**config.mk**
```make
export PLATFORM = ihp-sg13g2
export DESIGN_NAME = wb_commit
export DESIGN_NICKNAME = d
export VERILOG_FILES = /design/src/rtl/wb_commit_pkg.sv /design/src/rtl/wb_load_align.sv /design/src/rtl/wb_commit.sv
export SDC_FILE = /design/constraint.sdc
export NUM_CORES = 1
export LEC_CHECK = 0
export ABC_CLOCK_PERIOD_IN_PS = 2500
export BUFFER_PORTS_ARGS = -buffer_cell sg13g2_buf_2
export CELL_PAD_IN_SITES_DETAIL_PLACEMENT = 1
export CELL_PAD_IN_SITES_GLOBAL_PLACEMENT = 2
export CORE_MARGIN = 35
export CORE_UTILIZATION = 30
export CTS_CLUSTER_DIAMETER = 30
export CTS_CLUSTER_SIZE = 7
export DETAILED_ROUTE_END_ITERATION = 16
export PLACE_DENSITY_LB_ADDON = 0.1
export SYNTH_ARGS = -nofsm -noshare
export SYNTH_HDL_FRONTEND = slang
export SYNTH_SLANG_ARGS = --single-unit
export TNS_END_PERCENT = 10
```
**constraint.sdc**
```tcl
create_clock -name clk -period 2.5 [get_ports clk]
set_input_delay 0.375 -clock clk [delete_from_list [all_inputs] [get_ports clk]]
set_output_delay 0.375 -clock clk [all_outputs]
set_load 0.02 [all_outputs]
```
**src/rtl/wb_commit_pkg.sv**
```systemverilog
// Shared pipeline definitions: opcode groups, load funct3 codes, writeback FSM states.
// Latency: n/a (constants, types and a pure decode helper only).
// Backpressure: n/a.
//
// Contents:
//   OPC_*        5-bit major opcodes (inst[6:2]).
//   F3_*         load funct3 codes.
//   wb_state_t   writeback FSM state encoding.
//   opc_writes_rd  true for opcodes that produce an rd result.
package wb_commit_pkg;

  // Major opcodes, inst[6:2]
  localparam logic [4:0] OPC_LOAD     = 5'b00000;
  localparam logic [4:0] OPC_MISC_MEM = 5'b00011;
  localparam logic [4:0] OPC_OP_IMM   = 5'b00100;
  localparam logic [4:0] OPC_AUIPC    = 5'b00101;
  localparam logic [4:0] OPC_STORE    = 5'b01000;
  localparam logic [4:0] OPC_OP       = 5'b01100;
  localparam logic [4:0] OPC_LUI      = 5'b01101;
  localparam logic [4:0] OPC_BRANCH   = 5'b11000;
  localparam logic [4:0] OPC_JALR     = 5'b11001;
  localparam logic [4:0] OPC_JAL      = 5'b11011;
  localparam logic [4:0] OPC_SYSTEM   = 5'b11100;

  // Load funct3 codes, inst[14:12]
  localparam logic [2:0] F3_LB  = 3'b000;
  localparam logic [2:0] F3_LH  = 3'b001;
  localparam logic [2:0] F3_LW  = 3'b010;
  localparam logic [2:0] F3_LD  = 3'b011;
  localparam logic [2:0] F3_LBU = 3'b100;
  localparam logic [2:0] F3_LHU = 3'b101;
  localparam logic [2:0] F3_LWU = 3'b110;

  typedef enum logic {
    ST_IDLE      = 1'b0,
    ST_WAIT_LOAD = 1'b1
  } wb_state_t;

  // Opcodes whose result lands in rd. Everything else (stores, branches,
  // fences, system, unknown) still retires but never writes the RF.
  function automatic logic opc_writes_rd(input logic [4:0] opc);
    logic w;
    case (opc)
      OPC_OP, OPC_OP_IMM, OPC_LOAD, OPC_LUI,
      OPC_AUIPC, OPC_JAL, OPC_JALR: w = 1'b1;
      default:                      w = 1'b0;
    endcase
    return w;
  endfunction

endpackage

```
**src/rtl/wb_load_align.sv**
```systemverilog
// Load data aligner: picks the byte/half/word lane from the raw response and extends to DW.
// Latency: combinational, zero cycles.
// Backpressure: none (pure function of its inputs).
//
// Ports:
//   rdata    in  DW  raw load response word
//   funct3   in  3   load type
//   addr_lo  in  LW  low address bits selecting the byte lane
//   aligned  out DW  extended, lane-aligned result
module wb_load_align
  import wb_commit_pkg::*;
#(
  parameter  int DW = 32,
  localparam int LW = $clog2(DW / 8)
) (
  input  logic [DW-1:0] rdata,
  input  logic [2:0]    funct3,
  input  logic [LW-1:0] addr_lo,
  output logic [DW-1:0] aligned
);

  // Halfword and word lanes are the byte address with the low bits masked,
  // so one shift form serves all three sizes. For DW=32 the word mask
  // clears every bit and the word lane is always 0.
  localparam logic [LW-1:0] HALF_MASK = ~LW'(1);
  localparam logic [LW-1:0] WORD_MASK = ~LW'(3);
  localparam bit            IS64      = (DW == 64);

  logic [DW-1:0] sh_b;
  logic [DW-1:0] sh_h;
  logic [DW-1:0] sh_w;

  assign sh_b = rdata >> {addr_lo, 3'b000};
  assign sh_h = rdata >> {addr_lo & HALF_MASK, 3'b000};
  assign sh_w = rdata >> {addr_lo & WORD_MASK, 3'b000};

  // Sized casts of signed operands sign-extend; of unsigned, zero-extend.
  always_comb begin
    aligned = rdata;
    case (funct3)
      F3_LB:  aligned = DW'($signed(sh_b[7:0]));
      F3_LBU: aligned = DW'(sh_b[7:0]);
      F3_LH:  aligned = DW'($signed(sh_h[15:0]));
      F3_LHU: aligned = DW'(sh_h[15:0]);
      F3_LW:  aligned = DW'($signed(sh_w[31:0]));
      F3_LWU: if (IS64) aligned = DW'(sh_w[31:0]);
      F3_LD:  aligned = rdata;
      default: aligned = rdata;
    endcase
  end

endmodule

```
**src/rtl/wb_commit.sv**
```systemverilog
// Writeback/commit stage: decodes rd-writing ops, waits for load data, drives a registered RF write port.
// Latency: non-load commits 1 cycle after accept; load commits 1 cycle after the dmem_rvalid cycle.
// Backpressure: in_ready is low only while a load waits for its response; otherwise 1 instr/cycle.
//
// Ports:
//   clk, rst_n                     clock, async active-low reset
//   in_valid/in_ready              upstream handshake
//   in_inst, in_rd, in_result      instruction word, destination, non-load result
//   in_addr_lo                     low load-address bits (byte lane)
//   dmem_rvalid, dmem_rdata        load response
//   rf_we, rf_waddr, rf_wdata      registered register-file write port
//   retire_cnt                     committed-instruction counter (wraps)
module wb_commit
  import wb_commit_pkg::*;
#(
  parameter  int RFW = 5,
  parameter  int DW  = 32,
  parameter  int IW  = 32,
  parameter  int CW  = 32,
  localparam int LW  = $clog2(DW / 8)
) (
  input  logic           clk,
  input  logic           rst_n,
  input  logic           in_valid,
  output logic           in_ready,
  input  logic [IW-1:0]  in_inst,
  input  logic [RFW-1:0] in_rd,
  input  logic [DW-1:0]  in_result,
  input  logic [LW-1:0]  in_addr_lo,
  input  logic           dmem_rvalid,
  input  logic [DW-1:0]  dmem_rdata,
  output logic           rf_we,
  output logic [RFW-1:0] rf_waddr,
  output logic [DW-1:0]  rf_wdata,
  output logic [CW-1:0]  retire_cnt
);

  wb_state_t      state_q;
  wb_state_t      state_d;

  logic [4:0]     opc;
  logic [2:0]     funct3;
  logic           is_load;
  logic           writes;

  // Load context captured at accept, consumed when the response arrives.
  logic [RFW-1:0] ld_rd_q;
  logic [2:0]     ld_f3_q;
  logic [LW-1:0]  ld_addr_q;
  logic [DW-1:0]  ld_aligned;

  logic           rf_we_d;
  logic [RFW-1:0] rf_waddr_d;
  logic [DW-1:0]  rf_wdata_d;
  logic           commit;
  logic           load_acc;

  logic           unused_inst_bits;

  assign opc     = in_inst[6:2];
  assign funct3  = in_inst[14:12];
  assign is_load = (opc == OPC_LOAD);
  assign writes  = opc_writes_rd(opc);

  // rd travels on its own port; the remaining instruction fields are not needed here.
  assign unused_inst_bits = ^{in_inst[IW-1:15], in_inst[11:7], in_inst[1:0]};

  wb_load_align #(.DW(DW)) u_align (
    .rdata   (dmem_rdata),
    .funct3  (ld_f3_q),
    .addr_lo (ld_addr_q),
    .aligned (ld_aligned)
  );

  // State register
  always_ff @(posedge clk or negedge rst_n) begin
    if (!rst_n) state_q <= ST_IDLE;
    else        state_q <= state_d;
  end

  // Next state
  always_comb begin
    state_d = state_q;
    case (state_q)
      ST_IDLE:      if (in_valid && is_load) state_d = ST_WAIT_LOAD;
      ST_WAIT_LOAD: if (dmem_rvalid)         state_d = ST_IDLE;
      default:                               state_d = ST_IDLE;
    endcase
  end

  // Outputs: handshake plus the next values of the registered write port.
  // Address/data hold their last value on cycles with no commit.
  always_comb begin
    in_ready   = (state_q == ST_IDLE);
    rf_we_d    = 1'b0;
    rf_waddr_d = rf_waddr;
    rf_wdata_d = rf_wdata;
    commit     = 1'b0;
    load_acc   = 1'b0;
    case (state_q)
      ST_IDLE: begin
        if (in_valid) begin
          if (is_load) begin
            load_acc = 1'b1;
          end else begin
            commit     = 1'b1;
            rf_we_d    = writes && (in_rd != '0);
            rf_waddr_d = in_rd;
            rf_wdata_d = in_result;
          end
        end
      end
      ST_WAIT_LOAD: begin
        if (dmem_rvalid) begin
          commit     = 1'b1;
          rf_we_d    = (ld_rd_q != '0);
          rf_waddr_d = ld_rd_q;
          rf_wdata_d = ld_aligned;
        end
      end
      default: ;
    endcase
  end

  // Write port, retire counter and load context
  always_ff @(posedge clk or negedge rst_n) begin
    if (!rst_n) begin
      rf_we      <= 1'b0;
      rf_waddr   <= '0;
      rf_wdata   <= '0;
      retire_cnt <= '0;
      ld_rd_q    <= '0;
      ld_f3_q    <= '0;
      ld_addr_q  <= '0;
    end else begin
      rf_we    <= rf_we_d;
      rf_waddr <= rf_waddr_d;
      rf_wdata <= rf_wdata_d;
      if (commit) retire_cnt <= retire_cnt + CW'(1);
      if (load_acc) begin
        ld_rd_q   <= in_rd;
        ld_f3_q   <= funct3;
        ld_addr_q <= in_addr_lo;
      end
    end
  end

endmodule

```
* After elaboration in Yosys (flattened, before gate mapping)
Cells that the tools add are included.
Word-level totals: flip-flop bits (word level) 81, ROM bits 0, memories 0, output and inout bits 71, memory bits (writable) 0, bits in latches 0, input bits 107, logic and storage cells 56
Operators by class: bitwise gates (word level) 1, muxes and demuxes 24, $lt $le $gt $ge 0, reductions and logical operators 8, div/mod/pow operators 0, multipliers 0, shifts and indexed selects 2, equality and inequality tests 12, add/sub/neg operators 1
Operators by type and width (number):
- $pmux 32 s4 | 1
- $mux 32 | 3
- $pmux 32 s2 | 1
- $add 32x1->32 const B | 1
- $shr 32x5->16 | 1
- $shr 32x5->8 | 1
- $mux 5 | 3
- $mux 1 | 12
- $eq 5x3->1 const B | 2
- $eq 5x4->1 const B | 2
- $eq 5x5->1 const B | 2
- $pmux 5 s2 | 1
- $reduce_bool 5->1 | 2
- $reduce_or 7->1 | 1
- $eq 3x3->1 const B | 2
- $ne 2x2->1 const B | 3
- $pmux 1 s2 | 3
- $logic_not 5->1 | 1
- $eq 3x1->1 const B | 1
- $logic_not 3->1 | 1
- $reduce_and 3->1 | 1
- $logic_and 1x1->1 | 2
- $not 1->1 | 1

* Longest topological paths before layout
Gate-level depths: netlist (run 1).
depth after elaboration 7, mapped depth 8, depth with buffers taken out 5

* Hierarchy
Synthesis (run 1) repeated with hierarchy kept, for this count alone.
Unflattened totals: cell total of the unflattened synthesis 486, area, all modules 7975.5 µm²
By module, submodules not included:
- wb_commit | sequential area each 3968.1 µm², cells each 363, area each 6776.7 µm², instances 1
- wb_load_align | sequential area each 0.0 µm², cells each 123, area each 1198.7 µm², instances 1

* Worst setup path after synthesis (run 1)
OpenSTA, ideal clock, no wires.
path kind input-to-reg, from in in_inst[4], to reg retire_cnt[19], path buffers 2, slack 1.225 ns, cell stages on the path 7, arrival time 1.145 ns, setup time 0.130 ns, path through nor3_1 > a21o_1 > buf_4 > a21o_1 > buf_4 > nor4_1 > xor2_1
On the way: cells in the longest elaborated chain, start to end 4
RTL lines:
- start: declaration | RTL line wb_commit.sv:26 | input logic [IW-1:0] in_inst,
- $logic_not 5->1 | RTL line wb_commit.sv:62 | assign is_load = (opc == OPC_LOAD);
- $mux 1 | RTL line wb_commit.sv:103 | if (is_load) begin
- $mux 1 | RTL line wb_commit.sv:102 | if (in_valid) begin
- $pmux 1 s2 | RTL line wb_commit.sv:100 | case (state_q)
- end signal: assignment | RTL line wb_commit.sv:139 | if (commit) retire_cnt <= retire_cnt + CW'(1);
- end: declaration | RTL line wb_commit.sv:35 | output logic [CW-1:0] retire_cnt
Every way passes these cells. A chain may end at the register's enable or synchronous reset.

* Worst setup path in the final report (run 1)
from reg state_q, to out in_ready
On the way: cells in the longest elaborated chain, start to end 1
RTL lines:
- start: declaration | RTL line wb_commit.sv:38 | wb_state_t state_q;
- start signal: assignment | RTL line wb_commit.sv:78 | else state_q <= state_d;
- $not 1->1
- end: declaration | RTL line wb_commit.sv:25 | output logic in_ready,
Every way passes these cells.

==> results of run 1 <==
worst paths after layout:
path,endpoint,slack [ps]
max,in_ready,880
min,ld_addr_q[1],240
max reg2reg,retire_cnt[28],910
min reg2reg,rf_wdata[3],280
max in group asynchronous,rf_waddr[3],1560
min in group asynchronous,retire_cnt[25],300
synthesized netlist by cell type (15+ instances only):
cell,n
a221oi_1,30
inv_1,27
nand4_1,15
nand2_1,51
o21ai_1,39
a21o_1,24
buf_1,18
dfrbpq_1,81
a21oi_1,16
nor2_1,17
xnor2_1,23
sequential cells by signal, indices dropped and copies added (netlist names):
signal and cells:
ld_f3_q 3, retire_cnt 32, state_q 1, rf_waddr 5, ld_rd_q 5, rf_we 1
ld_addr_q 2, rf_wdata 32
metal layers:
metal / track usage (%) / share of wire [%] / wire length (microns)
Metal2: 13.6 / 51 / 12500
Metal3: 10.5 / 48 / 11700
Metal4: 0 / 0.49 / 118
Metal5: 0 / 0 / 0
stage by stage:
step	std cells	utilization, %	setup WS [ps]	power [mW]
after detailed placement	618	36.2	703	2.74
after floorplan	453	-	1220	2.43
after global placement	618	36.2	731	2.72
after CTS	650	39.4	801	4.18
final	650	39.4	875	4.13
after global routing	650	39.4	695	4.30
cell usage in the layout, fill, tap and decap left out, drive strengths merged, types with 18 or more instances in the layout:
master,netlist,layout
o21ai,39,39
xnor2,23,23
nor2,18,18
dfrbpq,81,81
buf,35,217
a221oi,30,30
inv,27,42
a21oi,20,20
a21o,24,24
nand2,52,52
area by class of cell:
class | instances | area (sq um)
Clock inverter | 15 | 81.6
Timing Repair Buffer | 200 | 1730
Sequential cell | 81 | 3970
Inverter | 27 | 147
Fill cell | 1808 | 15600
Clock buffer | 17 | 749
Multi-Input combinational cell | 310 | 3450
power groups by stage:
| stage | Combinational, mW | Sequential (mW) | Clock (mW) |
|---|---|---|---|
| final | 0.634 | 2.07 | 1.42 |
| after global routing | 0.703 | 2.09 | 1.51 |
| after CTS | 0.652 | 2.07 | 1.45 |
| after floorplan | 0.295 | 2.13 | 0 |
| after global placement | 0.642 | 2.08 | 0 |
| after detailed placement | 0.650 | 2.08 | 0 |
cells by family after synthesis:
family / after synthesis / share of synthesized area, %
compound gates: 119 / 17.3
xor+xnor: 32 / 5.90
buf+inv: 62 / 5.83
flops: 81 / 50.4
mux: 14 / 3.73
simple gates: 145 / 16.8
worst min-delay path, stage by stage:
cell and delay [ps]:
buf_2 60, nand2_1 30, o21ai_1 40
==> reports/metrics.yaml, run 1 <==
crit_family: "buffers and inverters"
die_y_microns: 232
gp_congestion: 0.571
critPathKind: "reg2out"
cts_resized: 0
cap_violations: 0
htreeDepth: 4
ir_worst_vdd_uv: 3810
power_switching_mw: 0.914
startpoint: "state_q"
dieArea_sq_mm: 0.0538
crit_chain: "buf_1 > inv_1 > buf_1 > buf_2"
fin_crit_ps: 1620
cp_slowest_cell: "dfrbpq_1"
clk_latency_ps: 300
ys_ff_latch: 81
worstHoldPathCells: 3
core-area_sq_mm: 0.0257
seq_power_share_pct: 50.1
p_comb_share_pct: 15.4
portBuffers: 153
max_freq_mhz: 615
synthCells: 453
cts_hold_buf: 0
drc: 0
n_antenna_cell: 0
yosys_warnings: 1
p_per_area_mw_per_mm2: 408
cts-root-buf: "buf_8"
worst-path-stages: 4
vias: 3942
hp-class: "in2reg"
setup_violations: 0
start_util_pct: 30.7
dpl_cell_area_sq_mm: 0.00930
stdcell_area_sq_mm: 0.0101
via_per_inst: 6.06
grt_pass1_vias: 4540
violations: "max-fanout violations"
critPathMostFrequentCell: "buf_1"
postCtsSetupRepairBufs: 0
die_w_microns: 232
grt.total_usage_pct: 5.97
period_share_pct: 65.0
drive_gt1_share_pct: 28.0
antenna_found_initial: 0
fp-row-count: 42
start_kind: "register"
finalHoldViolCount: 0
cts_buffer_depth: 2
grt-ovfl-total: 0
area_growth_syn_to_layout_pct: 28.6
synthTopCellsByArea: "dfrbpq_1, a221oi_1, nand2_1"
syn_area_per_cell_sq_um: 17.4
whs_ps: 236
fin_setup_tns_ps: 0
grt_pass1_wl_mm: 35.1
status: "finished, violations left"
clock_sinks: 81
min-delay-start: "in_addr_lo[1]"
ant_nets: 0
required_ps: 2120
drv_fanout: 1
synth_top_cell_by_area: "dfrbpq_1"
cts_tree: "built"
p_leak_nw: 977
cp_slowest_stage_delay_ps: 250
boundaryPins: 178
drt_first_pass_iters: 4
tap_cells: 0
p_sw_share_pct: 22.1
synthFlopType: "dfrbpq_1"
worstMarginPinSlew_ps: 458
worstPathArrival_ps: 1250
cts_made_buffers: 17
yosysSeqAreaShare_pct: 50.4
crit_fanout: 7
grt_max_degree: 17
clock_skew_ps: 2.74
synth_nets: 560
reg2reg_from: "retire_cnt[13]"
clkPwrFrac_pct: 34.5
wire_per_inst_microns: 37.4
synth.distinct_cells: 34
worst-r2r-cell-count: 5
slew-limit-headroom_pct: 81.7
syn-cell-area_sq_mm: 0.00787
crit_buf_inv: 4
final_nets: 744
internal-power_mw: 3.21
finalMaxSlewViolations: 0
clk_pin_slew_ps: 30
yosys.area.top_type_share_pct: 50.4
worstSetupEndpointType: "primary output"
first_iter_violations: 152
dpl.hpwl_mm: 20.7
drt_wl_total_mm: 24.3
rsz0062_at_grt: "no"
(Power assumes the default switching activity.)
==> inputs of run 2 (changes only) <==
ABC_CLOCK_PERIOD_IN_PS = 1600   (was 2500)
clock period = 1.6 ns   (was 2.5 ns; I/O delays follow)
==> reports/metrics.yaml, run 2 (same netlist as run 1, synthesis figures left out) <==
cts-root-buf: "buf_8"
grt_pass1_wl_mm: 35.5
die_y_microns: 232
ir_worst_vdd_uv: 6140
slew-limit-headroom_pct: 88.5
dieArea_sq_mm: 0.0538
tap_cells: 0
clock_skew_ps: 21.6
boundaryPins: 178
nFillCells: 1811
cp_slowest_cell: "nor4_1"
seq_power_share_pct: 49.9
required_ps: 1770
p_sw_share_pct: 22.2
layout_commonest_cell: "buf_2"
dr.max_layer_used: "Metal4"
grt-ovfl-total: 0
n_antenna_cell: 0
cts_hold_buf: 0
start_kind: "register"
cts_resized: 0
cts_tree: "built"
clock_sinks: 81
critPathKind: "reg2reg"
htreeDepth: 4
setup_violations: 0
cp_slowest_stage_delay_ps: 260
wire_per_inst_microns: 37.4
clk_pin_slew_ps: 30
first_iter_violations: 140
violations: "max-fanout violations"
power_switching_mw: 1.44
p_total_mw: 6.47
critPathMostFrequentCell: "nand4_1"
reg_top3: "retire_cnt (32), rf_wdata (32)"
worstPathArrival_ps: 1590
fp-row-count: 42
min-delay-start: "in_addr_lo[1]"
finalHoldViolCount: 0
wl_metal4_microns: 234
area_growth_syn_to_layout_pct: 30.3
via_per_inst: 6.05
final_util_pct: 40.0
crit_chain: "nand4_1 > nor4_1 > nand4_1 > nor3_1 > xor2_1"
p_per_area_mw_per_mm2: 630
drive_gt1_share_pct: 28.7
max_freq_mhz: 704
die_w_microns: 232
clk_latency_ps: 310
drt-metal2-wl_mm: 12.8
crit_fanout: 6
fin_crit_ps: 1420
final_nets: 756
antenna_found_initial: 0
postCtsSetupRepairBufs: 0
worstSetupEndpointType: "register"
portBuffers: 153
drc: 0
grt_pass1_vias: 4491
cts_made_buffers: 17
finalMaxSlewViolations: 0
period_share_pct: 88.8
fin_cells: 662
grt.total_usage_pct: 6.01
drt_wl_total_mm: 24.8
mostFrequentLayoutCells: "buf_2, dfrbpq_1, nand2_1"
drt_first_pass_iters: 4
rsz0062_at_grt: "no"
hp-class: "in2reg"
cts_buffer_depth: 2
status: "finished, violations left"
stdcell_area_sq_mm: 0.0103
dpl.hpwl_mm: 20.9
dp.cells: 630
core-area_sq_mm: 0.0257
startpoint: "retire_cnt[6]"
internal-power_mw: 5.03
drv_fanout: 1
start_util_pct: 30.7
dpl_cell_area_sq_mm: 0.00943
ant_nets: 0
gp_congestion: 0.573
worstMarginPinSlew_ps: 289
grt_max_degree: 17
p_comb_share_pct: 15.7
wl_metal3_mm: 11.8
reg2reg_from: "retire_cnt[6]"
vias: 4002
fin_setup_tns_ps: 0
cap_violations: 0
p_leak_nw: 970
clkPwrFrac_pct: 34.4
[run 2: cell count changes in the layout (fill, tap and decap cells not counted), sizes merged]
cell	delta
buf	+12
[run 2: metal layers]
metal / GRT usage [%] / vias up
Metal1: - / 2085
Metal2: 13.9 / 1877
Metal3: 10.4 / 40
Metal4: 0 / 0
Metal5: 0 / -
[run 2: cell type report]
cell class	instances	area (sq um)	area share, %
Sequential cell	81	3970	38.7
Multi-Input combinational cell	310	3450	33.6
Timing Repair Buffer	212	1870	18.2
Clock buffer	17	749	7.30
Inverter	27	149	1.45
Clock inverter	15	81.6	0.795
[run 2: power by group through the flow]
stage / sequential [mW] / combinational, mW / clock [mW]
5_1_grt: 3.26 / 1.12 / 2.37
2_1_floorplan: 3.33 / 0.460 / 0
4_1_cts: 3.24 / 1.04 / 2.27
3_3_place_gp: 3.24 / 1.02 / 0
3_5_place_dp: 3.26 / 1.04 / 0
6_report: 3.23 / 1.01 / 2.23
[run 2: worst paths after layout]
kind	slack, ps	depth (start not counted)	endpoint
worst max-delay path	180	5	retire_cnt[31]
worst min register to register	280	2	rf_waddr[1]
worst min-delay path	110	3	ld_addr_q[1]
max in group asynchronous	990	3	rf_wdata[31]
min in group asynchronous	140	1	retire_cnt[5]
worst max register to register	180	5	retire_cnt[31]
[run 2: per-stage QoR]
stage | hold WS [ps] | worst slack (ps)
global placement | 269 | 131
floorplan | 306 | 392
global route | 62.9 | 1.18
finish | 113 | 179
detailed placement | 267 | 106
CTS | 96.5 | 123
[run 2: critical path, delay by kind of cell, from the launching register on]
family	cells	cell delay, ps
flip-flops	1	240
XOR/XNOR	1	130
AND/OR/NAND/NOR	4	910
==> inputs of run 3 (changes only) <==
==> constraint.sdc (replaced) <==
create_clock -name clk -period 1.6 [get_ports clk]
set_input_delay 0.08 -clock clk [delete_from_list [all_inputs] [get_ports clk]]
set_output_delay 0.08 -clock clk [all_outputs]
set_load 0.02 [all_outputs]
==> reports/metrics.yaml, run 3 (same netlist as run 1, synthesis figures left out) <==
layout_commonest_cell: "buf_2"
reg_top3: "retire_cnt (32), rf_wdata (32)"
crit_buf_inv: 0
die_w_microns: 232
ff2ff_setup_slack_ps: 230
drv_fanout: 1
clk_latency_ps: 300
grt_pass1_wl_mm: 35.2
dpl.hpwl_mm: 20.4
slew-limit-headroom_pct: 88.5
start_kind: "register"
stdcell_area_sq_mm: 0.0105
finalHoldViolCount: 0
portBuffers: 153
clk_pin_slew_ps: 30
grt_max_degree: 17
setup_violations: 0
area_growth_syn_to_layout_pct: 33.8
p_comb_share_pct: 15.7
cts-root-buf: "buf_8"
p_sw_share_pct: 22.0
critPathKind: "reg2reg"
worst-r2r-cell-count: 5
cts_made_buffers: 17
whs_ps: 17.6
period_share_pct: 85.8
drive_gt1_share_pct: 27.3
required_ps: 1770
clkPwrFrac_pct: 34.3
mostFrequentLayoutCells: "buf_2, dfrbpq_1, nand2_1"
rsz0062_at_grt: "no"
drt_first_pass_iters: 4
critPathMostFrequentCell: "nand4_1"
clock_sinks: 81
final_nets: 772
cap_violations: 0
seq_power_share_pct: 49.9
n_antenna_cell: 0
cts_resized: 0
startpoint: "retire_cnt[7]"
first_iter_violations: 197
worstPathArrival_ps: 1550
worst-path-stages: 5
drc: 0
ir_worst_vdd_uv: 6380
core-area_sq_mm: 0.0257
crit_fanout: 5
fin_setup_tns_ps: 0
crit_family: "simple AND/OR/NAND/NOR gates"
grt_pass1_vias: 4527
fin_ws_ps: 227
crit_chain: "nand4_1 > nor4_1 > nand4_1 > nor3_1 > xor2_1"
via_per_inst: 5.85
max_freq_mhz: 728
internal-power_mw: 5.06
finalMaxSlewViolations: 0
cts_buffer_depth: 2
cts_tree: "built"
power_switching_mw: 1.43
fp-row-count: 42
vias: 3966
p_per_area_mw_per_mm2: 615
p_total_mw: 6.48
dpl_cell_area_sq_mm: 0.00938
cp_slowest_stage_delay_ps: 270
grt-ovfl-total: 0
ant_nets: 0
dieArea_sq_mm: 0.0538
clock_skew_ps: 3.77
r2r-end: "retire_cnt[31]"
p_leak_nw: 959
antenna_found_initial: 0
endpoint: "retire_cnt[31]"
worstMarginPinSlew_ps: 287
start_util_pct: 30.7
die_y_microns: 232
reg2reg_from: "retire_cnt[7]"
worstSetupEndpointType: "register"
boundaryPins: 178
gp_congestion: 0.573
violations: "max-fanout violations"
fin_crit_ps: 1370
status: "finished, violations left"
hp-class: "in2async"
grt.total_usage_pct: 5.95
place_ws_ps: 197
cp_slowest_cell: "nor4_1"
htreeDepth: 4
wire_per_inst_microns: 35.6
tap_cells: 0
drt_wl_total_mm: 24.2
run 3: cell count changes in the layout (fill, tap and decap cells not counted):
cell           previous run  this run
inv_1                    41        42
buf_2                   160       157
inv_2                     1         0
buf_8                     3         2
dlygate4sd3_1             0        20
run 3: final cells by class:
class | count | area [sq um]
Multi-Input combinational cell | 310 | 3450
Timing Repair Buffer | 228 | 2140
Fill cell | 1800 | 15100
Sequential cell | 81 | 3970
Inverter | 27 | 147
Clock inverter | 15 | 81.6
Clock buffer | 17 | 749
run 3: worst min path at each step:
stage	end	slack (ps)
finish	retire_cnt[24]	20
global route	retire_cnt[24]	3
CTS	retire_cnt[24]	0.06
detailed placement	ld_addr_q[1]	240
global placement	ld_addr_q[1]	250
floorplan	ld_addr_q[0]	180
run 3: power by group through the flow:
stage	clock network (mW)	logic (mW)	registers (mW)
2_1_floorplan	0	0.460	3.33
3_3_place_gp	0	1.01	3.26
3_5_place_dp	0	1.02	3.26
4_1_cts	2.28	1.05	3.24
5_1_grt	2.36	1.13	3.27
6_report	2.23	1.02	3.24
run 3: worst register-to-register path: stages, from the launching register on:
cell	delay (ps)
dfrbpq_1	230
nand4_1	250
nor4_1	270
nand4_1	220
nor3_1	160
xor2_1	120
run 3: repair_timing:
item	in CTS	in global routing
hold endpoints to repair	23	0
setup buffers	0	0
hold buffers	20	0
run 3: per-layer routing:
metal / GRT usage [%] / routed length (microns) / vias up / part of all wire, %
Metal4: 0 / 150 / 0 / 0.62
Metal5: 0 / 0 / - / 0
Metal3: 10.5 / 11600 / 32 / 48
Metal2: 13.6 / 12400 / 1816 / 51
Metal1: - / - / 2118 / -
run 3: through the flow:
step,utilization (%),cells
after floorplan,-,453
after global placement,36.5,626
after detailed placement,36.5,626
after CTS,41.0,678
after global routing,41.0,678
final,41.0,678
